## config.mk

```make
export PLATFORM = asap7
export DESIGN_NAME = spi_responder
export DESIGN_NICKNAME = d
export VERILOG_FILES = /design/src/rtl/spi_responder.sv
export SDC_FILE = /design/constraint.sdc
export NUM_CORES = 1
export LEC_CHECK = 0
export ABC_AREA = 1
export BUFFER_PORTS_ARGS = -buffer_cell BUFx2_ASAP7_75t_R
export CAP_MARGIN = 20
export CORE_UTILIZATION = 44
export CORNER = TC
export DETAILED_ROUTE_END_ITERATION = 6
export PLACE_DENSITY = 0.75
export SLEW_MARGIN = 20
export SYNTH_ARGS = -nofsm -noshare
export SYNTH_HDL_FRONTEND = slang
export SYNTH_SLANG_ARGS = --single-unit
```

## constraint.sdc

```tcl
# times in ps, capacitances in fF
create_clock -name S_AXI_ACLK -period 580 [get_ports S_AXI_ACLK]
set_input_delay 58 -clock S_AXI_ACLK [delete_from_list [all_inputs] [get_ports S_AXI_ACLK]]
set_output_delay 58 -clock S_AXI_ACLK [all_outputs]
set_load 2 [all_outputs]
```

## src/rtl/spi_responder.sv

```systemverilog
// rtl/spi_responder.sv - SPI mode-0 responder with a one-word tx holding register
// All SPI pins are oversampled on S_AXI_ACLK; sck is treated purely as data.
module spi_responder #(
  parameter int SYNC_STAGES = 2
) (
  input  logic        S_AXI_ACLK,
  input  logic        S_AXI_ARESET,
  input  logic        CS_,
  input  logic        sck,
  input  logic        sdi,
  output logic        sdo,
  input  logic [5:0]  frame_len,
  input  logic [31:0] tx_data,
  input  logic        tx_valid,
  output logic        tx_ready,
  output logic [31:0] rx_data,
  output logic        rx_valid,
  output logic        busy,
  output logic        abort,
  output logic        underrun
);

  localparam logic [1:0] S_IDLE  = 2'd0;
  localparam logic [1:0] S_SHIFT = 2'd1;
  localparam logic [1:0] S_FLUSH = 2'd2;

  logic [SYNC_STAGES-1:0] cs_sync;
  logic [SYNC_STAGES-1:0] sck_sync;
  logic [SYNC_STAGES-1:0] sdi_sync;
  logic                   cs_d;
  logic                   sck_d;
  logic [SYNC_STAGES:0]   settle;
  logic                   armed;

  logic [1:0]  state;
  logic [5:0]  bit_cnt;
  logic [5:0]  len_q;
  logic [31:0] tx_shift;
  logic [31:0] rx_shift;
  logic [31:0] tx_hold;
  logic        hold_full;

  logic        cs_s;
  logic        sck_s;
  logic        sdi_s;
  logic        cs_fall;
  logic        cs_rise;
  logic        sck_rise;
  logic        sck_fall;
  logic        start;
  logic        tx_fire;
  logic [5:0]  len_eff;
  logic [5:0]  align_amt;
  logic [31:0] tx_src;
  logic [31:0] tx_aligned;
  logic [31:0] rx_next;

  assign cs_s  = cs_sync[SYNC_STAGES-1];
  assign sck_s = sck_sync[SYNC_STAGES-1];
  assign sdi_s = sdi_sync[SYNC_STAGES-1];

  assign cs_fall  = cs_d & ~cs_s;
  assign cs_rise  = ~cs_d & cs_s;
  assign sck_rise = ~sck_d & sck_s;
  assign sck_fall = sck_d & ~sck_s;

  assign tx_ready = ~hold_full;
  assign tx_fire  = tx_valid & ~hold_full;
  assign start    = (state == S_IDLE) && cs_fall && armed;

  assign len_eff    = ((frame_len == 6'd0) || (frame_len > 6'd32)) ? 6'd32 : frame_len;
  assign align_amt  = 6'd32 - len_eff;
  assign tx_src     = hold_full ? tx_hold : 32'd0;
  // Left-align the word so the MSB of the frame always sits in bit 31.
  assign tx_aligned = tx_src << align_amt;
  assign rx_next    = {rx_shift[30:0], sdi_s};

  always_ff @(posedge S_AXI_ACLK) begin
    if (S_AXI_ARESET) begin
      cs_sync  <= '1;
      sck_sync <= '0;
      sdi_sync <= '0;
      cs_d     <= 1'b1;
      sck_d    <= 1'b0;
      settle   <= '0;
      armed    <= 1'b0;
    end else begin
      cs_sync  <= {cs_sync[SYNC_STAGES-2:0], CS_};
      sck_sync <= {sck_sync[SYNC_STAGES-2:0], sck};
      sdi_sync <= {sdi_sync[SYNC_STAGES-2:0], sdi};
      cs_d     <= cs_s;
      sck_d    <= sck_s;
      settle   <= {settle[SYNC_STAGES-1:0], 1'b1};
      // A frame may only start once CS_ has been seen high with the chain flushed,
      // so a CS_ still low from before a reset is never mistaken for a new fall.
      if (settle[SYNC_STAGES] && cs_s)
        armed <= 1'b1;
    end
  end

  always_ff @(posedge S_AXI_ACLK) begin
    if (S_AXI_ARESET) begin
      state     <= S_IDLE;
      sdo       <= 1'b0;
      busy      <= 1'b0;
      rx_data   <= 32'd0;
      rx_valid  <= 1'b0;
      abort     <= 1'b0;
      underrun  <= 1'b0;
      bit_cnt   <= 6'd0;
      len_q     <= 6'd32;
      tx_shift  <= 32'd0;
      rx_shift  <= 32'd0;
      tx_hold   <= 32'd0;
      hold_full <= 1'b0;
    end else begin
      rx_valid <= 1'b0;
      abort    <= 1'b0;
      underrun <= 1'b0;

      if (tx_fire) begin
        tx_hold   <= tx_data;
        hold_full <= 1'b1;
      end else if (start) begin
        hold_full <= 1'b0;
      end

      case (state)
        S_IDLE: begin
          sdo  <= 1'b0;
          busy <= 1'b0;
          if (start) begin
            state    <= S_SHIFT;
            busy     <= 1'b1;
            bit_cnt  <= 6'd0;
            len_q    <= len_eff;
            tx_shift <= tx_aligned;
            sdo      <= tx_aligned[31];
            rx_shift <= 32'd0;
            underrun <= ~hold_full;
          end
        end
        S_SHIFT: begin
          if (cs_rise) begin
            state <= S_IDLE;
            busy  <= 1'b0;
            sdo   <= 1'b0;
            abort <= 1'b1;
          end else if (sck_rise) begin
            rx_shift <= rx_next;
            bit_cnt  <= bit_cnt + 6'd1;
            if (bit_cnt + 6'd1 == len_q) begin
              state    <= S_FLUSH;
              sdo      <= 1'b0;
              rx_data  <= rx_next;
              rx_valid <= 1'b1;
            end
          end else if (sck_fall && (bit_cnt < len_q)) begin
            tx_shift <= {tx_shift[30:0], 1'b0};
            sdo      <= tx_shift[30];
          end
        end
        S_FLUSH: begin
          sdo <= 1'b0;
          if (cs_rise) begin
            state <= S_IDLE;
            busy  <= 1'b0;
          end
        end
        default: begin
          state <= S_IDLE;
          busy  <= 1'b0;
          sdo   <= 1'b0;
        end
      endcase
    end
  end

endmodule

```

==> metrics, run 1 <==
outcome finished clean; First-pass DRT Iterations 3; HP Class input port to register; Top Ports 82; PD cells 5189 nW/um2; average wire per standard cell 1.876 um; startpoint types register; Hold Buf Count CTS 34; DR vias/cell 7.036; max incr delay on CP 88 ps; Yosys top cell by area DFFHQNx1; HPWL after DPL 1.771 mm; Max Buffers Root-to-Sink 2; WP buf/inv 3; Worst Reg-to-Reg Cells 8; Post-CTS Setup Bufs 0; MaxCap Viol Count 0; clock skew 6.341 ps; Final period util 77.51%; chip height 19.60 um; n_diodes 0; worst path arrival time 518 ps; Initial Util 44.93%; CP max-delay cell DFFHQNx1; CP Launch Point state[0]; Final min period 449.5 ps; relative slew slack 34.25%; CTS buffer count 17; CTS resizes 0; Top FF cell, synth DFFHQNx1; top-count cell post-synth DFFHQNx1; kind of critical path register to register; reg-to-reg slack, setup 130 ps; RSZ-0062 raised after global routing false; ranking of synthesized cells by area DFFHQNx1 34%, AOI21x1 13%, OAI21x1 9.8%, NAND2x1 9.4%, NOR2x1 5.2%; Levels on crit path 8; Routed WL 2.490 mm; Least-Margin Pin Slew 210.4 ps; Setup WS pre-CTS 140.6 ps; CTS tree done; setup TNS 0 ps; Yosys top cell area share 33.81%; die area 384.0 um2; share of cells above drive strength 1 25.94%; antenna viol nets, final 0; first-pass GRT wire length 4.110 mm; post-synthesis cell count 1109; Max VDD drop 2222 uV; PortBufs 81; Final WS setup 130.5 ps; post-synthesis sequential area ratio 33.81%; DRC Markers 0; Final Slew Violations 0; vias 9337; die span in x 19.60 um; Synth Area per Inst 0.1229 um2; Final Net Count 1230; reg2reg start state[0]; cell area after synthesis 136.3 um2; #FFs+latches synth 158; # setup viols final 0; syn_nets 1153; LEAKAGE 137.3 nW; Critical Path RT 648 ps; f_max 2224 MHz; Synth async-reset ratio 0%; largest net degree at the start of global routing 55; Critical Path Sink Type register; post-synth cell types 35; placement row count 64; total gr overflow 0; end of the critical path rx_data[0]; Core Footprint 303.3 um2; Warnings, synthesis 1; Detailed Route Iter0 Violations 300; H-tree depth 4; worst path cell trace NOR2x2, INVx3, NOR2x2, BUFx3, NAND3x1, BUFx3, OAI21x1, AOI21x1; vias in the first global route 8464; RR Endpoint rx_data[0]; CTS root buf BUFx4; Routability Congestion 0.5961; CP Max Fanout 45; area grow syn2layout 11.05%; Worst-Skew Late Latency 86 ps; GRT Overall Usage 8.104%; clock sink count 158; Fin. Hold Viols 0; crit-path leading delay family buffers and inverters; clock slew at reported path FFs 19 ps; most instantiated cells after synthesis 158 x DFFHQNx1, 147 x AOI21x1, 146 x NAND2x1
cell usage in the layout (no fill, tap or decap), types with 4 or more instances in the layout:
cell type	n
AND3x1	9
NAND2x1	146
NOR2x1	81
OA211x2	8
AO32x1	35
DFFHQNx1	158
XNOR2x2	5
OAI22x1	4
INVx1	113
BUFx3	16
BUFx2	116
XOR2x2	9
NAND3x1	11
OR3x1	13
AO21x1	44
BUFx10	17
AOI21x1	147
OA21x2	46
AND2x2	58
NOR3x1	4
OAI21x1	114
INVx5	4
metrics by stage:
step | instance area, um2 | cells | hold slack (ps) | power (mW) | util (%)
finish | 151.3 | 1327 | 8.280 | 0.7852 | 49.89
global route | 151.3 | 1327 | 1.673 | 0.8040 | 49.89
CTS | 150.3 | 1322 | 1.156 | 0.7848 | 49.56
detailed placement | 141.3 | 1256 | 46.73 | 0.4804 | 46.59
global placement | 141.3 | 1256 | 48.33 | 0.4795 | 46.59
floorplan | 136.3 | 1109 | 45.68 | 0.4661 | -
report_power, final:
group / internal (mW) / switching [mW] / total, mW
Sequential: 0.335 / 0.00657 / 0.341
Combinational: 0.0462 / 0.0884 / 0.135
Clock: 0.163 / 0.146 / 0.309
sequential cells by signal (all words and copies together), names as in the netlist:
signal and count:
rx_data 32, tx_hold 32, rx_shift 31, tx_shift 31
bit_cnt 6, len_q 6, settle 3, cs_sync 2
sck_sync 2, sdi_sync 2, state 2, abort 1
armed 1, busy 1, cs_d 1, hold_full 1
rx_valid 1, sck_d 1, sdo 1, underrun 1
worst min path at each step:
| stage | end | depth (start not counted) | startpoint | slack (ps) |
|---|---|---|---|---|
| 6_report | sdi_sync[0] | 3 | sdi | 8 |
| 5_1_grt | sdi_sync[0] | 3 | sdi | 2 |
| 4_1_cts | tx_hold[8] | 2 | tx_data[8] | 1 |
| 3_5_place_dp | cs_sync[1] | 1 | cs_sync[0] | 47 |
| 3_3_place_gp | cs_sync[1] | 1 | cs_sync[0] | 48 |
| 2_1_floorplan | cs_sync[1] | 1 | cs_sync[0] | 46 |
layer usage:
layer  track usage (%)  wire length (um)  up-vias
M7                   0                 0        -
M6                   0                 0        0
M5               1.864                52        0
M4               2.181               183       63
M3               14.79              1172      398
M2               20.80              1081     5041
M1                   -                 -     3835
area by class of cell:
type,count,area [um2]
sequential,158,46.07
tap,128,3.732
clock buffer,20,4.126
fill,1506,152.0
clock inverter,12,2.406
inverter,120,5.438
timing repair buffer,137,10.94
multi-input combinational,752,78.60
worst min-delay path, delay by kind of cell:
kind | cells | cell delay [ps]
buf+inv | 2 | 31
simple gates | 1 | 18
kinds of logic (layout without fill, tap and decap cells):
group	Yosys count	in the layout	synth area share (%)
compound gates	408	408	33.85
simple gates	330	330	22.19
buf+inv	199	289	8.497
flops	158	158	33.81
xor+xnor	14	14	1.648
No activity file was read; power rests on OpenSTA's default activity.
==> run 2: changes to the inputs <==
- ABC_AREA: 1 -> 0
- PLACE_DENSITY: 0.75 -> 0.78
- clock period: 580 -> 370 ps (I/O delays scaled with it)
==> run 2 against run 1 <==
  * Global-route usage increased by 1.2 points
  * Cell count increased by 0.90%
  * Area after synthesis decreased by 0.92%
  * Register-to-register slack got worse by 120 ps
  * First-iteration DRC count increased by 45%
  * Clock skew increased by 0.74 ps
  * Power increased by 56%
  * Hold slack got worse by 4.3 ps
  * Clock power increased by 60%
  * Maximum frequency increased by 26%
  * Sequential power increased by 57%
==> metrics, run 2 <==
first-pass GRT wire length 4.674 mm (+14%); antenna viol nets, final 0 (unchanged); kind of critical path register to register; die span in x 19.52 um (-0.42%); ranking of synthesized cells by area DFFHQNx1 34%, OA211x2 9.4%, AO21x1 6.7%, BUFx2 4.2%, AOI221x1 3.9%; post-synthesis cell count 1061 (-4.3%); First-pass DRT Iterations 4 (+1); clock slew at reported path FFs 18 ps (about the same); commonest non-fill, non-tap cell in the layout BUFx2; Final WS setup 12.09 ps (-118.4 ps); hold path depth 4 (+1); Top FF cell, synth DFFHQNx1; Routability Congestion 0.5851 (-1.8%); most instantiated cells after synthesis 158 x DFFHQNx1, 109 x OA211x2, 105 x INVx1; switching share of power 28.92% (-1.8 points); largest net degree at the start of global routing 73 (+33%); setup TNS 0 ps (unchanged); power share of the clock group 40.3% (+0.9 points); post-synth cell types 41 (+17%); vias in the first global route 9380 (+11%); Critical Path Sink Type register; worst path arrival time 431 ps (-87 ps); Setup WS pre-CTS 15.61 ps (-125.0 ps); PortBufs 81 (unchanged); largest registers rx_data: 32 flops, tx_hold: 32 flops; Internal 870.4 uW (+60%); DRC Markers 0 (unchanged); chip height 19.52 um (-0.42%); PD cells 7880 nW/um2 (+52%); share of cells above drive strength 1 42.61% (+17 points); # setup viols final 0 (unchanged); Critical Path RT 443 ps (-206 ps); Synth Area per Inst 0.1272 um2 (+3.6%); placement row count 64 (unchanged); Max VDD drop 3648 uV (+64%); CP Launch Point bit_cnt[2]; Least-Margin Pin Slew 158.8 ps (-51.59 ps); Core Footprint 301.4 um2 (-0.62%); Worst-Skew Late Latency 87 ps (about the same); die area 380.8 um2 (-0.84%); CTS tree done; final total power 1.225 mW (+56%); Yosys top cell area share 34.13% (+0.31 points); most numerous cell on the critical path OA211x2; HPWL after DPL 2.083 mm (+18%); end of the critical path rx_data[5]; Fin. Hold Viols 0 (unchanged); CTS buffer count 17 (unchanged); top-count cell post-synth DFFHQNx1; syn_nets 1105 (-4.2%); worst path cell trace OR4x1, NAND2x1, OA211x2, AND4x1, BUFx6f, AO21x1, OA211x2; RSZ-0062 raised after global routing false; clock skew 7.079 ps (+0.7379 ps); post-synthesis sequential area ratio 34.13% (+0.31 points); Final period util 96.73% (+19 points); CP max-delay cell DFFHQNx1; reg2reg start bit_cnt[2]; LEAKAGE 146.9 nW (+7.0%); Final Net Count 1242 (+0.98%); RR Endpoint rx_data[5]; total gr overflow 0 (unchanged); Top Ports 82 (unchanged); clock sink count 158 (unchanged); Final min period 357.9 ps (-91.63 ps); FF/Latch Area 46.07 um2 (unchanged); DR vias/cell 7.848 (+12%); max incr delay on CP 71 ps (-17 ps); fill cell count 1412 (-6.2%); Worst Reg-to-Reg Cells 7 (-1); NetSw 354.2 uW (+47%); most frequent cells in the layout 159 x BUFx2, 158 x DFFHQNx1, 109 x OA211x2; H-tree depth 4 (unchanged); vias 10510 (+13%); average wire per standard cell 2.192 um (+17%); GRT Overall Usage 9.257% (+1.2 points); Warnings, synthesis 1 (unchanged); CTS root buf BUFx4; f_max 2794 MHz (+26%); startpoint types register; Comb power frac 16.1% (-1.1 points); Max Buffers Root-to-Sink 2 (unchanged); Synth async-reset ratio 0% (unchanged); HP Class input port to register; area grow syn2layout 15.13%; outcome finished clean; #FFs+latches synth 158 (unchanged); Yosys top cell by area DFFHQNx1; CTS resizes 0 (unchanged); CP Max Fanout 29 (-36%); MaxCap Viol Count 0 (unchanged); sequential power share 43.6% (+0.2 points); Detailed Route Iter0 Violations 436 (+45%); reg-to-reg slack, setup 12 ps (-118 ps); cell area after synthesis 135.0 um2 (-0.92%); Initial Util 44.79% (-0.14 points); Final Slew Violations 0 (unchanged); n_diodes 0 (unchanged); multi-input logic area 76.85 um2 (-2.2%); relative slew slack 50.37% (+16 points); Routed WL 2.935 mm (+18%)
[run 2: cell families after synthesis]
group | Yosys count | share of synthesized area (%)
simple gates | 287 | 18.99
xor+xnor | 9 | 1.080
flops | 158 | 34.13
compound gates | 404 | 36.76
buf+inv | 202 | 8.943
fa+ha+maj | 1 | 0.09720
[run 2: through the flow]
stage | instances | hold WS, ps | area [um2] | utilization [%]
floorplan | 1061 | 43.05 | 135.0 | -
global placement | 1229 | 47.17 | 142.7 | 47.36
detailed placement | 1229 | 46.88 | 142.7 | 47.36
CTS | 1339 | 1.488 | 155.4 | 51.57
global route | 1339 | 0.2431 | 155.4 | 51.57
finish | 1339 | 4.012 | 155.4 | 51.57
[run 2: per-layer routing]
layer / routed length [um] / vias up / global-route usage, % / part of all wire [%]
M1: - / 4107 / - / -
M2: 1144 / 5670 / 21.78 / 39
M3: 1444 / 654 / 18.56 / 49
M4: 276 / 78 / 2.544 / 9.4
M5: 70 / 0 / 2.072 / 2.4
M6: 0 / 0 / 0 / 0
M7: 0 / - / 0 / 0
[run 2: what timing repair did]
| item | in CTS | in global routing |
|---|---|---|
| setup buffers | 0 | 0 |
| hold buffers | 78 | 0 |
| endpoints found under the hold margin | 40 | 0 |
[run 2: how the worst min path moves through the flow]
stage | start | end | slack (ps)
CTS | sck | sck_sync[0] | 1
detailed placement | cs_sync[0] | cs_sync[1] | 47
floorplan | sck | sck_sync[0] | 43
global placement | cs_sync[0] | cs_sync[1] | 47
global route | sck | sck_sync[0] | 0.2
finish | sck | sck_sync[0] | 4
[run 2: area by class of cell]
cell class | count | share of cell area [%]
Clock inverter | 13 | 1.923
Inverter | 106 | 3.002
Clock buffer | 19 | 2.580
Timing Repair Buffer | 214 | 11.00
Multi-Input combinational cell | 701 | 49.45
Tap cell | 128 | 2.401
Sequential cell | 158 | 29.64
[run 2: worst max-delay path, delay by kind of cell, from the launching register on]
kind                   cells  cell delay, ps
DFF                        1              71
AOI/OAI and AO/OA          3              80
and+or+nand+nor            3             139
buffers and inverters      1              38
[run 2: power groups by stage]
stage | Sequential (mW) | Combinational [mW] | Clock [mW]
2_1_floorplan | 0.551 | 0.152 | 0
3_3_place_gp | 0.553 | 0.179 | 0
3_5_place_dp | 0.552 | 0.181 | 0
4_1_cts | 0.535 | 0.194 | 0.496
5_1_grt | 0.535 | 0.205 | 0.511
6_report | 0.535 | 0.197 | 0.493
==> run 3: changes to the inputs <==
- clock period: 370 -> 320 ps (I/O delays scaled with it)
==> run 3 against run 2 <==
  * The run now ends with negative setup slack unresolved
  * Routed wire length up 0.58%
  * Cell count is 4.6% higher
  * Clock power is 17% higher
  * Register-to-register slack got worse by 15 ps
  * Largest power group unchanged
  * Power grew 18%
  * Die area did not move
  * Count of clock-buffer cells in the layout is 2 higher
  * Maximum frequency is 11% higher
  * Sequential power is 16% higher
  * Setup slack got worse by 15 ps
  * Critical path depth grew 1
  * Via count rose by 1.3%
==> metrics, run 3 (same netlist as run 2, synthesis figures left out) <==
Critical Path RT 389 ps (-53 ps); PortBufs 81 (unchanged); Final min period 322.9 ps (-34.99 ps); area grow syn2layout 20.40%; Setup WS pre-CTS -33.60 ps (-49.21 ps); First-pass DRT Iterations 4 (unchanged); HPWL after DPL 2.146 mm (+3.1%); Fin Hold WS 9.186 ps (+5.174 ps); Final Slew Violations 0 (unchanged); Fin. Hold Viols 0 (unchanged); failing checks negative setup slack; MaxCap Viol Count 0 (unchanged); Least-Margin Pin Slew 110.8 ps (-48.04 ps); hold path depth 4 (unchanged); average wire per standard cell 2.109 um (-3.8%); placement row count 64 (unchanged); Top Ports 82 (unchanged); HP Class input port to register; Non-Filler Instances 1400 (+4.6%); Detailed Route Iter0 Violations 338 (-22%); outcome finished with violations; share of cells above drive strength 1 46.46% (+3.9 points); PD cells 8888 nW/um2 (+13%); f_max 3097 MHz (+11%); worst path arrival time 392 ps (-38 ps); reg2reg start bit_cnt[2]; vias in the first global route 9737 (+3.8%); CP Max Fanout 5 (-83%); CTS root buf BUFx4; H-tree depth 4 (unchanged); clock slew at reported path FFs 17 ps (about the same); clock sink count 158 (unchanged); n_diodes 0 (unchanged); Final period util 100.9% (+4.2 points); RR Endpoint sdo; placed cells 1282 (+4.3%); Layout Utilization 53.93% (+2.4 points); clock skew 6.937 ps (-0.1411 ps); kind of critical path register to register; startpoint types register; Worst Reg-to-Reg Cells 8 (+1); Max VDD drop 4073 uV (+12%); Initial Util 44.79% (unchanged); die span in x 19.52 um (unchanged); DR vias/cell 7.605 (-3.1%); LEAKAGE 161.7 nW (+10%); CTS buffer count 17 (unchanged); Routed WL 2.952 mm (+0.58%); Max Buffers Root-to-Sink 2 (unchanged); reg-to-reg slack, setup -3 ps (-15 ps); RSZ-0062 raised after global routing true; chip height 19.52 um (unchanged); total gr overflow 0 (unchanged); die area 380.8 um2 (unchanged); DRC Markers 0 (unchanged); Final Net Count 1303 (+4.9%); HP Start frame_len[4]; relative slew slack 65.39% (+15 points); Final WS setup -2.923 ps (-15.01 ps); CTS tree done; largest net degree at the start of global routing 95 (+30%); GRT Overall Usage 9.296% (+0.039 points); Hold Path End len_q[4]; Core Footprint 301.4 um2 (unchanged); Critical Path Sink Type register; Worst-Skew Late Latency 86 ps (-2 ps); largest registers rx_data: 32 flops, tx_hold: 32 flops; most frequent cells in the layout 158 x DFFHQNx1, 158 x BUFx2, 109 x OA211x2; antenna viol nets, final 0 (unchanged); first-pass GRT wire length 4.752 mm (+1.7%); Routability Congestion 0.5740 (-1.9%); # setup viols final 5 (+5); vias 10650 (+1.3%)
-- run 3: cell types whose count changed in the layout (fill, tap and decap cells not counted), sizes merged --
cell	delta
INV	-1
BUF	+63
CKINVDC	-1
-- run 3: layout make-up --
type,instances,area [um2]
clock buffer,21,4.418
multi-input combinational,701,77.29
inverter,106,4.709
fill,1416,138.9
sequential,158,46.07
tap,128,3.732
timing repair buffer,275,23.79
clock inverter,11,2.522
-- run 3: critical path, cell delays in order (launching register included) --
cell	delay, ps
DFFHQNx1	66
XNOR2x2	43
XOR2x2	33
OA211x2	26
AND4x2	53
BUFx3	27
NOR2x1	11
AO32x1	33
OAI22x1	15
-- run 3: how the worst max path moves through the flow --
stage | startpoint | depth (start not counted) | end
floorplan | state[0] | 10 | tx_shift[26]
global placement | frame_len[0] | 9 | tx_shift[11]
detailed placement | frame_len[0] | 9 | tx_shift[11]
CTS | hold_full | 9 | tx_shift[29]
global route | hold_full | 10 | tx_shift[10]
finish | bit_cnt[2] | 8 | sdo
-- run 3: repair_timing --
action | 4_1_cts | 5_1_grt
pin swaps | 1 | 11
setup endpoints to repair | 56 | 56
resized for setup | 6 | 12
endpoints found under the hold margin | 42 | 1
hold buffers | 76 | 1
cloned | 0 | 1
setup buffers | 1 | 7
-- run 3: metal layers --
metal	global-route usage [%]	vias to the layer above	wire length [um]
M1	-	4229	-
M2	21.58	5758	1148
M3	19.45	598	1499
M4	2.168	62	251
M5	1.722	0	53
M6	0	0	0
M7	0	-	0
-- run 3: where the power goes --
group	leakage, nW	total, mW	internal, mW	switching (mW)
logic	118	0.249	0.126	0.123
registers	34.9	0.618	0.604	0.0144
clock network	8.33	0.577	0.314	0.263
total	162	1.44	1.04	0.401
-- run 3: stage by stage --
stage	setup TNS [ps]	instance area [um2]	power (mW)
floorplan	0	135.4	0.8129
global placement	-787.4	148.5	0.8639
detailed placement	-886.7	148.5	0.8656
CTS	0	161.3	1.442
global route	-60.86	162.5	1.476
finish	-6.377	162.5	1.445
